[config.mk]
export PLATFORM = asap7
export DESIGN_NAME = adder_pipe_nbit
export DESIGN_NICKNAME = d
export VERILOG_FILES = /design/src/rtl/adder_pipe_nbit.sv
export SDC_FILE = /design/constraint.sdc
export NUM_CORES = 1
export LEC_CHECK = 0
export BUFFER_PORTS_ARGS = -buffer_cell BUFx2_ASAP7_75t_R
export CORE_AREA = 1 1 15.2 15.4
export CORNER = WC
export CTS_BUF_LIST = BUFx16f_ASAP7_75t_R
export CTS_CLUSTER_DIAMETER = 15
export DETAILED_ROUTE_END_ITERATION = 8
export DIE_AREA = 0 0 16.2 16.4
export PLACE_DENSITY = 0.65
export SYNTH_ARGS = -nofsm -noshare
export SYNTH_HDL_FRONTEND = slang
export SYNTH_SLANG_ARGS = --single-unit
export TNS_END_PERCENT = 20
[constraint.sdc]
# times in ps, capacitances in fF
create_clock -name clk -period 550 [get_ports clk]
set_input_delay 27.5 -clock clk [delete_from_list [all_inputs] [get_ports clk]]
set_output_delay 27.5 -clock clk [all_outputs]
set_load 0.5 [all_outputs]
[src/rtl/adder_pipe_nbit.sv]
// adder_pipe_nbit
//   Pipelined WIDTH-bit add/subtract unit. Operands are split into SEG-bit
//   segments; each pipeline stage resolves one segment and registers the
//   carry into the next. The unit sustains one operation per clock. It has a
//   valid/ready handshake on both sides.
//
// Ports
//   clk        clock, rising edge
//   rst        synchronous active-high reset
//   in_valid   operand beat offered
//   in_ready   unit accepts an operand beat this cycle
//   a, b       operands (WIDTH bits)
//   cin        carry-in (add) / borrow-in (sub)
//   sub        0: a+b+cin, 1: a-b-cin
//   out_valid  result beat available
//   out_ready  consumer accepts the result this cycle
//   sum        result modulo 2^WIDTH
//   cout       carry-out; in sub mode 1 means no borrow
//   ovf        two's-complement signed overflow
module adder_pipe_nbit #(
  parameter int WIDTH = 16,
  parameter int SEG   = 4
) (
  input  logic             clk,
  input  logic             rst,
  input  logic             in_valid,
  output logic             in_ready,
  input  logic [WIDTH-1:0] a,
  input  logic [WIDTH-1:0] b,
  input  logic             cin,
  input  logic             sub,
  output logic             out_valid,
  input  logic             out_ready,
  output logic [WIDTH-1:0] sum,
  output logic             cout,
  output logic             ovf
);

  localparam int NSEG = WIDTH / SEG;

  // Stage k holds the operands and the partial result with segments
  // 0..k-1 already resolved. It also holds the carry into segment k.
  logic             vld_p [NSEG];
  logic [WIDTH-1:0] a_p   [NSEG];
  logic [WIDTH-1:0] bb_p  [NSEG];
  logic [WIDTH-1:0] res_p [NSEG];
  logic             cy_p  [NSEG];

  logic [SEG:0]     seg_s   [NSEG];
  logic [WIDTH-1:0] res_nxt [NSEG];

  logic             adv;
  logic [WIDTH-1:0] b_eff;
  logic             c_eff;

  function automatic logic [SEG:0] seg_add(input logic [SEG-1:0] x,
                                           input logic [SEG-1:0] y,
                                           input logic           c);
    seg_add = {1'b0, x} + {1'b0, y} + {{SEG{1'b0}}, c};
  endfunction

  function automatic logic sgn_ovf(input logic sa, input logic sb, input logic ss);
    sgn_ovf = (sa == sb) && (ss != sa);
  endfunction

  // One global enable: the whole pipe moves only when the output slot is free
  // or is being drained this cycle, so no beat is ever dropped or duplicated.
  assign adv      = !out_valid || out_ready;
  assign in_ready = adv;

  // Subtraction is a + ~b + !cin.
  assign b_eff = sub ? ~b : b;
  assign c_eff = sub ? ~cin : cin;

  always_comb begin
    for (int k = 0; k < NSEG; k++) begin
      seg_s[k]   = seg_add(a_p[k][k*SEG +: SEG], bb_p[k][k*SEG +: SEG], cy_p[k]);
      res_nxt[k] = res_p[k];
      res_nxt[k][k*SEG +: SEG] = seg_s[k][SEG-1:0];
    end
  end

  // Control path and output registers
  always_ff @(posedge clk) begin
    if (rst) begin
      for (int k = 0; k < NSEG; k++) vld_p[k] <= 1'b0;
      out_valid <= 1'b0;
      sum       <= '0;
      cout      <= 1'b0;
      ovf       <= 1'b0;
    end else if (adv) begin
      vld_p[0] <= in_valid;
      for (int k = 1; k < NSEG; k++) vld_p[k] <= vld_p[k-1];
      out_valid <= vld_p[NSEG-1];
      if (vld_p[NSEG-1]) begin
        sum  <= res_nxt[NSEG-1];
        cout <= seg_s[NSEG-1][SEG];
        ovf  <= sgn_ovf(a_p[NSEG-1][WIDTH-1], bb_p[NSEG-1][WIDTH-1],
                        res_nxt[NSEG-1][WIDTH-1]);
      end
    end
  end

  // Stage 0: capture operands
  // Stages 1..NSEG-1: resolve one segment per hop
  always_ff @(posedge clk) begin
    if (adv) begin
      if (in_valid) begin
        a_p[0]   <= a;
        bb_p[0]  <= b_eff;
        res_p[0] <= '0;
        cy_p[0]  <= c_eff;
      end
      for (int k = 1; k < NSEG; k++) begin
        if (vld_p[k-1]) begin
          a_p[k]   <= a_p[k-1];
          bb_p[k]  <= bb_p[k-1];
          res_p[k] <= res_nxt[k-1];
          cy_p[k]  <= seg_s[k-1][SEG];
        end
      end
    end
  end

endmodule

==> impl_metrics.csv, run 1 <==
group,metric,value,unit
synthesis,syn_avg_cell_area,0.146,um2
power,ir_worst_vdd,3.44,mV
synthesis,syn_inst,543,
setup_path,crit_path_max_incr_delay,71,ps
cts,cts_buffer_depth,2,
grt,grt_pass1_wl,1.87,mm
setup_path,cp_num_buf_inv,1,
synthesis,synth_comb_area_leader,"compound AO/OA/AOI/OAI gates",
setup_path,cp.arrival,497,ps
cts,ctsResizeCount,0,
final_layout,layout_common_cells,"131 x DFFHQNx1, 75 x BUFx2, 59 x AOI21x1, 56 x AND2x2, 49 x NAND2x1",
setup_path,required,618,ps
floorplan,coreArea,202,um2
synthesis,synth_nets,593,
hold_path,hp-class,"input pin to flip-flop",
timing,maxClockFrequency,2.34,GHz
cts,cts_root_buf,"BUFx16f",
synthesis,ys.flop_type,"DFFHQNx1",
final_layout,fillers,980,
final_layout,mostFrequentLayoutCell,"DFFHQNx1",
setup_path,r2r-start,"cy_p[3]",
setup_path,crit_type,"flip-flop to flip-flop",
cts,cts.htree.levels,4,
floorplan,start_util,39.2,%
timing,fin_skew,7.83,ps
place,io_buffers,57,
synthesis,synth_fa_ha_area_share,4.41,%
synthesis,yosysWarnings,2,
timing,period_share,77.8,%
cts,cts_sinks,131,
detailed_routing,wl_m2,523,um
floorplan,die_h,16.4,um
detailed_routing,final_antenna_net_count,0,
cts,cts_buffers,17,
synthesis,yosys.cell_types.count,25,
setup_path,critPathMaxFanout,2,
setup_path,cp_top_family,"adder cells",
synthesis,ys_seq_elements,131,
cts,cts_tree,"done",
final_layout,areaGrowthSynthToFinish,14.1,%
synthesis,synth-simple-area-share,16.2,%
timing,report.final.slew_viol_count,0,
floorplan,io_pins,58,
detailed_routing,wl_m3,440,um
timing,worstMarginPinSlew,196,ps
setup_path,cp_cell_sequence,"INVx1 -> FAx1 -> MAJx2 -> MAJx2 -> FAx1 -> OR3x1 -> OA211x2",
final_layout,layout-drive-gt1-share,43.4,%
detailed_routing,drc,0,
synthesis,async_reset_ff_share,0,%
detailed_routing,m4_length,67,um
timing,setup_viol,0,
power,powerDensity,7950,nW/um2
detailed_routing,drt_pass1_iterations,2,
detailed_routing,detail_route.wl_per_cell,1.50,um
setup_path,reg2reg_depth,7,
place,hpwlAfterDp,782,um
grt,grt_max_degree,36,
grt,grt_pass1_vias,3997,
detailed_routing,routed.top_layer,"M5",
timing,relSlewSlack,38.9,%
final_layout,multi_input_area,34.9,um2
hold_path,min_path_cells,3,
power,p_leak,1.11,uW
setup_path,ff2ff_setup_slack,122,ps
cts,clkLatencyLatePin,82,ps
timing,finalHoldViolations,0,
setup_path,startpoint_type,"flip-flop",
grt,grt_usage,5.41,%
place,globalplace.congestion,0.517,
timing,hold_ws,5.47,ps
setup_path,reg2reg_to,"sum[15]",
timing,rsz0062_at_grt,"false",
cts,clkTransAtPathRegs,17,ps
grt,gr-total-overflow,0,
floorplan,die_w,16.2,um
floorplan,std_cell_rows,53,
timing,tns,0,ps
synthesis,ys_seq_area_share,48.1,%
final_layout,nNetsFinal,640,
final_layout,seqCellArea,38.2,um2
timing,min_period,428,ps
setup_path,end_kind,"flip-flop",
detailed_routing,routed_wl,1.06,mm
final_layout,diodes,0,
cts,cts_setup_buffers,0,
detailed_routing,via_count,4117,
synthesis,mappedNetlistArea,79.4,um2
setup_path,cpMaxStageDelayCell,"DFFHQNx1",
detailed_routing,drt_iter0_drc,56,
synthesis,synthXorXnorAreaFrac,5.05,%
detailed_routing,avgViaCountPerCell,5.81,
hold_path,min_to,"a_p[0][4]",
hold_path,hp-start,"a[4]",
status,status,"complete, no violations",
synthesis,synth-compound-area-share,18.3,%
floorplan,die-area,266,um2
run,max_cap_viol_count,0,
[power by group]
part / leakage [uW] / switching [uW] / internal, uW / total [uW]
Sequential: 0.408 / 33.3 / 293 / 327
Clock: 0.144 / 97.1 / 189 / 286
Combinational: 0.554 / 44.1 / 62.5 / 107
[worst max-delay path by stage]
| stage | start | endpoint | slack (ps) | cells after the start |
|---|---|---|---|---|
| 2_1_floorplan | bb_p[3][12] | sum[15] | 107 | 8 |
| 3_3_place_gp | bb_p[3][12] | sum[15] | 127 | 7 |
| 3_5_place_dp | bb_p[3][12] | sum[15] | 123 | 7 |
| 4_1_cts | bb_p[3][12] | sum[15] | 121 | 7 |
| 5_1_grt | bb_p[3][12] | sum[15] | 106 | 7 |
| 6_report | cy_p[3] | sum[15] | 122 | 7 |
[cell families after synthesis]
group | after synthesis
AND/OR/NAND/NOR | 143
AO/OA/AOI/OAI | 134
flip-flops | 131
buffers and inverters | 90
XOR/XNOR | 25
adder cells (fa/ha/maj) | 20
[state kept, by name, summed over array words and instances (netlist names)]
name / cells
vld_p: 4
cy_p: 4
a_p: 40
bb_p: 40
sum: 16
ovf: 1
out_valid: 1
cout: 1
res_p: 24
[area by class of cell]
type                    count  area share (%)
flip-flops and latches    131            42.2
well taps                 106            3.41
inverters                  42            2.08
clock buffers              19            6.73
repair buffers             76            6.14
multi-input cells         322            38.6
clock inverters            13           0.870
[cells in the mapped netlist, types with 2 or more instances]
cell type / n / area share, %
FAx1: 12 / 3.1
AOI21x1: 59 / 8.7
NOR2x1: 22 / 2.4
AND3x1: 2 / 0.22
AO21x1: 20 / 2.2
NOR2x2: 5 / 0.92
NAND2x1: 49 / 5.4
BUFx3: 11 / 1.2
XOR2x2: 15 / 3.0
INVx1: 41 / 2.3
BUFx6f: 6 / 1.1
BUFx2: 28 / 2.6
OA21x2: 37 / 4.8
OR2x2: 4 / 0.44
MAJx2: 8 / 1.3
OA211x2: 17 / 2.5
BUFx4f: 2 / 0.29
OR3x1: 4 / 0.44
XNOR2x2: 10 / 2.0
AND2x2: 56 / 6.2
DFFHQNx1: 131 / 48
[metrics by stage]
| step | setup slack, ps | util, % | std cells | cell area (um2) | total power, uW |
|---|---|---|---|---|---|
| 6_report | 122 | 44.7 | 709 | 90.5 | 720 |
| 5_1_grt | 106 | 44.7 | 709 | 90.5 | 741 |
| 4_1_cts | 121 | 44.7 | 709 | 90.5 | 724 |
| 3_5_place_dp | 123 | 40.7 | 659 | 82.3 | 438 |
| 3_3_place_gp | 127 | 40.7 | 659 | 82.3 | 436 |
| 2_1_floorplan | 107 | - | 543 | 79.4 | 426 |
[metal layers]
metal | track usage [%] | vias to the layer above
M4 | 2.16 | 31
M3 | 9.01 | 112
M5 | 2.13 | 0
M2 | 13.6 | 2187
M7 | 0 | -
M1 | - | 1787
M6 | 0 | 0
[timing repair]
item                                    CTS  global route
hold buffers                             18             0
endpoints found under the hold margin    18             0
endpoints found under the setup margin    0             0
[worst min-delay path, stage by stage]
cell	delay, ps
BUFx2	23
BUFx2	26
AO21x1	30
Note: power is estimated with default switching activity, not from simulation.
==> run 2: changes to the inputs <==
==> constraint.sdc (replaced) <==
# times in ps, capacitances in fF
create_clock -name clk -period 403 [get_ports clk]
set_input_delay 20.15 -clock clk [delete_from_list [all_inputs] [get_ports clk]]
set_output_delay 20.15 -clock clk [all_outputs]
set_load 0.5 [all_outputs]
==> run 2 against run 1 <==
Compared with the run above: the run now ends with setup timing unresolved; clock power up 53%; critical path depth unchanged; critical path type unchanged; cell count up 6.3%.
==> impl_metrics.csv, run 2 (synthesis gave the netlist of run 1 again) <==
group,metric,value,unit
detailed_routing,wl_m2,515,um
detailed_routing,final_antenna_net_count,0,
timing,postLayoutSetupSlackWorst,-4.28,ps
final_layout,layout_common_cells,"131 x DFFHQNx1, 114 x BUFx2, 59 x AOI21x1, 56 x AND2x2, 49 x NAND2x1",
setup_path,cp.arrival,476,ps
setup_path,r2r-start,"a_p[3][12]",
floorplan,die_h,16.4,um
power,ir_worst_vdd,4.22,mV
hold_path,min_to,"bb_p[0][3]",
run,max_cap_viol_count,0,
grt,grt_pass1_wl,1.89,mm
detailed_routing,drt_pass1_iterations,3,
grt,grt_pass1_vias,4204,
final_layout,largestRegisters,"a_p: 40 flops, bb_p: 40 flops, res_p: 24 flops",
floorplan,io_pins,58,
timing,setup_viol,1,
final_layout,nNetsFinal,686,
timing,period_share,101,%
timing,rsz0062_at_grt,"true",
status,status,"finished, violations left",
floorplan,die_w,16.2,um
setup_path,cp_top_family,"adder cells",
setup_path,reg2reg_depth,7,
timing,maxClockFrequency,2.46,GHz
setup_path,reg2reg_to,"sum[15]",
grt,grt_usage,5.43,%
setup_path,cp_cell_sequence,"INVx2 -> FAx1 -> MAJx2 -> MAJx2 -> FAx1 -> OR3x1 -> OA211x2",
setup_path,required,472,ps
power,p_leak,1.20,uW
cts,cts_buffer_depth,2,
detailed_routing,detail_route.wl_per_cell,1.45,um
detailed_routing,m4_length,83,um
cts,cts_buffers,17,
hold_path,hp-class,"input pin to flip-flop",
floorplan,start_util,39.2,%
setup_path,ff2ff_setup_slack,-4,ps
setup_path,crit_type,"flip-flop to flip-flop",
setup_path,cp_num_buf_inv,1,
final_layout,mostFrequentLayoutCell,"DFFHQNx1",
grt,grt_max_degree,36,
power,powerDensity,11000,nW/um2
setup_path,crit_path_max_incr_delay,80,ps
timing,min_period,407,ps
hold_path,min_path_cells,4,
final_layout,diodes,0,
cts,clkLatencyLatePin,81,ps
detailed_routing,drc,0,
final_layout,areaGrowthSynthToFinish,20.0,%
timing,worstMarginPinSlew,180,ps
setup_path,end_kind,"flip-flop",
setup_path,startpoint_type,"flip-flop",
status,violations,"setup timing",
final_layout,final_util,47.0,%
cts,cts.htree.levels,4,
timing,report.final.slew_viol_count,0,
setup_path,cpMaxStageDelayCell,"DFFHQNx1",
timing,relSlewSlack,43.8,%
cts,cts_root_buf,"BUFx16f",
detailed_routing,wl_m3,462,um
floorplan,std_cell_rows,53,
timing,finalHoldViolations,0,
cts,cts_tree,"done",
hold_path,hp-start,"b[3]",
detailed_routing,avgViaCountPerCell,5.75,
place,hpwlAfterDp,817,um
cts,cts_sinks,131,
place,globalplace.congestion,0.524,
timing,fin_skew,7.83,ps
place,io_buffers,57,
detailed_routing,routed_wl,1.09,mm
cts,clkTransAtPathRegs,17,ps
setup_path,critPathMaxFanout,2,
grt,gr-total-overflow,0,
place,place_ws,-10.2,ps
final_layout,layout-drive-gt1-share,48.8,%
floorplan,die-area,266,um2
detailed_routing,drt_iter0_drc,56,
detailed_routing,via_count,4338,
floorplan,coreArea,202,um2
## run 2: cell types whose count changed in the layout (fill, tap and decap cells not counted), sizes merged
cell,previous run,this run
INV,55,51
BUF,95,144
## run 2: cell type report
class	instances	area, um2
Clock inverter	9	0.700
Sequential cell	131	38.2
Inverter	42	2.00
Multi-Input combinational cell	322	34.9
Fill cell	991	107
Timing Repair Buffer	122	9.24
Tap cell	106	3.09
Clock buffer	22	7.06
## run 2: what timing repair did
item | 4_1_cts | 5_1_grt
pin swaps | 3 | 6
setup buffers | 3 | 1
hold buffers | 35 | 0
endpoints found under the hold margin | 18 | 0
endpoints found under the setup margin | 1 | 6
gates resized for setup | 0 | 6
## run 2: power by group
part | total (uW) | internal [uW] | switching [uW]
Clock | 439 | 298 | 141
Sequential | 443 | 400 | 43.2
Combinational | 164 | 96.5 | 67.2
## run 2: layer usage
layer  vias to the layer above  global-route usage, %  share of wire, %
M2                        2291                   13.2                47
M4                          28                   2.36               7.6
M3                         142                   9.28                42
M6                           0                      0                 0
M7                           -                      0                 0
M5                           0                   2.08               2.6
M1                        1877                      -                 -
## run 2: tightest hold or removal path, cell delays in order
cell     delay, ps
BUFx2           20
XNOR2x2         31
NAND2x1         10
OA21x2          23
## run 2: metrics by stage
stage                     std cells  power [uW]  instance area (um2)  setup TNS [ps]  hold WS, ps
after detailed placement        684         609                 84.5           -13.4         43.1
after global routing            754        1080                 95.2           -59.2         3.71
after CTS                       753        1050                 95.0           -11.9         1.60
final                           754        1050                 95.2           -4.28         3.44
after global placement          684         605                 84.5               0         42.1
after floorplan                 543         582                 79.4           -32.3         11.5
## run 2: worst max path at each step
stage                     cells past startpoint  slack [ps]       start      end
after floorplan                               8         -30  a_p[3][12]  sum[15]
after global placement                        7           1  a_p[3][12]  sum[15]
after detailed placement                      7         -10  a_p[3][12]  sum[15]
after CTS                                     7          -8  a_p[3][12]  sum[15]
after global routing                          7         -26  a_p[3][12]  sum[15]
final                                         7          -4  a_p[3][12]  sum[15]
==> run 3: changes to the inputs <==
--- a/config.mk
+++ b/config.mk
@@ -12,7 +12,9 @@
 export CTS_CLUSTER_DIAMETER = 15
 export DETAILED_ROUTE_END_ITERATION = 8
 export DIE_AREA = 0 0 16.2 16.4
+export HOLD_SLACK_MARGIN = 2.0
 export PLACE_DENSITY = 0.65
+export SETUP_SLACK_MARGIN = 5.0
 export SYNTH_ARGS = -nofsm -noshare
 export SYNTH_HDL_FRONTEND = slang
 export SYNTH_SLANG_ARGS = --single-unit
==> run 3 against run 2 <==
Compared with the run above: the flow still finishes with violations (setup timing); final area is 0.15% higher; clock skew hardly changed; sequential share of layout area is 0.061 points lower; wire length is 0.28% higher; die area stayed put; sequential power hardly changed; critical endpoint unchanged.
==> impl_metrics.csv, run 3 (synthesis gave the netlist of run 1 again) <==
group,metric,value,unit
timing,report.final.slew_viol_count,0,
grt,grt_pass1_vias,4218,
floorplan,die_h,16.4,um
timing,period_share,101,%
setup_path,startpoint_type,"flip-flop",
detailed_routing,final_antenna_net_count,0,
detailed_routing,m4_length,86,um
final_layout,fillers,991,
power,intPower,794,uW
power,powerDensity,11000,nW/um2
final_layout,mostFrequentLayoutCell,"DFFHQNx1",
power,seqPwrFrac,42.4,%
grt,gr-total-overflow,0,
timing,fin_skew,7.83,ps
setup_path,critPathMaxFanout,2,
final_layout,areaGrowthSynthToFinish,20.1,%
final_layout,fin_area,95.3,um2
timing,rsz0062_at_grt,"true",
timing,setup_viol,1,
timing,worstMarginPinSlew,180,ps
power,swShare,24.0,%
timing,tns,-4.75,ps
power,ir_worst_vdd,4.21,mV
setup_path,crit_type,"flip-flop to flip-flop",
cts,cts.htree.levels,4,
timing,postLayoutSetupSlackWorst,-4.75,ps
final_layout,layout_common_cells,"131 x DFFHQNx1, 116 x BUFx2, 59 x AOI21x1, 56 x AND2x2, 49 x NAND2x1",
detailed_routing,drt_pass1_iterations,4,
grt,use_m3,9.33,%
detailed_routing,drt_iter0_drc,64,
place,dpl.cell_count,684,
detailed_routing,via_count,4347,
power,power_switching,251,uW
cts,cts_tree,"done",
place,place_area,84.5,um2
final_layout,layout-drive-gt1-share,48.9,%
floorplan,start_util,39.2,%
power,clkPwrFrac,41.9,%
place,place_ws,-10.2,ps
floorplan,std_cell_rows,53,
run,max_cap_viol_count,0,
grt,top_usage_layer,"M2",
grt,grt_pass1_wl,1.90,mm
detailed_routing,drc,0,
cts,cts_sinks,131,
timing,min_period,408,ps
detailed_routing,avgViaCountPerCell,5.75,
floorplan,io_pins,58,
setup_path,end_kind,"flip-flop",
status,status,"finished, violations left",
timing,relSlewSlack,43.8,%
cts,clkTransAtPathRegs,17,ps
final_layout,nNetsFinal,688,
final_layout,layoutNonFillerInstCount,756,
floorplan,die-area,266,um2
grt,grt_max_degree,36,
timing,hold_ws,3.97,ps
grt,grt_usage,5.45,%
power,combPwrFrac,15.7,%
setup_path,required,472,ps
setup_path,cp.arrival,477,ps
final_layout,diodes,0,
status,violations,"setup timing",
cts,cts_buffer_depth,2,
final_layout,largestRegisters,"a_p: 40 flops, bb_p: 40 flops, res_p: 24 flops",
grt,grtUsagem2,13.2,%
cts,cts_root_buf,"BUFx16f",
place,io_buffers,57,
power,p_leak,1.20,uW
detailed_routing,detail_route.wl_per_cell,1.45,um
grt,grtUsagem4,2.38,%
cts,clkLatencyLatePin,81,ps
place,hpwlAfterDp,817,um
hold_path,hp-class,"input pin to flip-flop",
detailed_routing,wl_m3,466,um
floorplan,coreArea,202,um2
timing,finalHoldViolations,0,
floorplan,die_w,16.2,um
timing,maxClockFrequency,2.45,GHz
detailed_routing,wl_m2,512,um
cts,cts_buffers,17,
place,globalplace.congestion,0.524,
detailed_routing,routed_wl,1.09,mm
==> run 3: worst paths after layout <==
kind                            slack (ps)   startpoint  depth (start not counted)     endpoint
worst max-delay path                    -5   a_p[3][12]                          7      sum[15]
worst min-delay path                     4         b[3]                          4   bb_p[0][3]
worst max register to register          -5   a_p[3][12]                          7      sum[15]
worst min register to register          77  res_p[2][0]                          1  res_p[2][0]
==> run 3: metal layers <==
metal,share of wire [%],up-vias
M3,43,139
M1,-,1881
M7,0,-
M5,2.6,0
M2,47,2299
M6,0,0
M4,7.9,28
==> run 3: stage by stage <==
| step | total power, uW | utilization (%) |
|---|---|---|
| 2_1_floorplan | 582 | - |
| 3_3_place_gp | 605 | 41.7 |
| 3_5_place_dp | 609 | 41.7 |
| 4_1_cts | 1050 | 47.0 |
| 5_1_grt | 1080 | 47.1 |
| 6_report | 1050 | 47.1 |
==> run 3: critical path, stage by stage (launching register included) <==
cell and delay (ps):
DFFHQNx1 80, INVx2 24, FAx1 36, MAJx2 50, MAJx2 45, FAx1 61
OR3x1 48, OA211x2 53
==> run 3: timing repair <==
item	CTS	global route
endpoints found under the hold margin	19	0
setup endpoints to repair	5	8
setup buffers	3	1
hold buffers	37	0
gates resized for setup	0	6
pin swaps	3	6
==> run 3: layout make-up <==
cell class / instances / area (um2) / area share, %
clock buffer: 22 / 7.06 / 7.40
clock inverter: 9 / 0.700 / 0.734
inverter: 42 / 2.00 / 2.10
multi-input combinational: 322 / 34.9 / 36.6
sequential: 131 / 38.2 / 40.1
tap: 106 / 3.09 / 3.24
timing repair buffer: 124 / 9.39 / 9.85
==> run 3: power groups by stage <==
| stage | registers [uW] | logic [uW] | clock network (uW) |
|---|---|---|---|
| after floorplan | 447 | 135 | 0 |
| after global placement | 450 | 156 | 0 |
| after detailed placement | 451 | 158 | 0 |
| after CTS | 444 | 165 | 442 |
| after global routing | 447 | 174 | 454 |
| final | 443 | 164 | 439 |
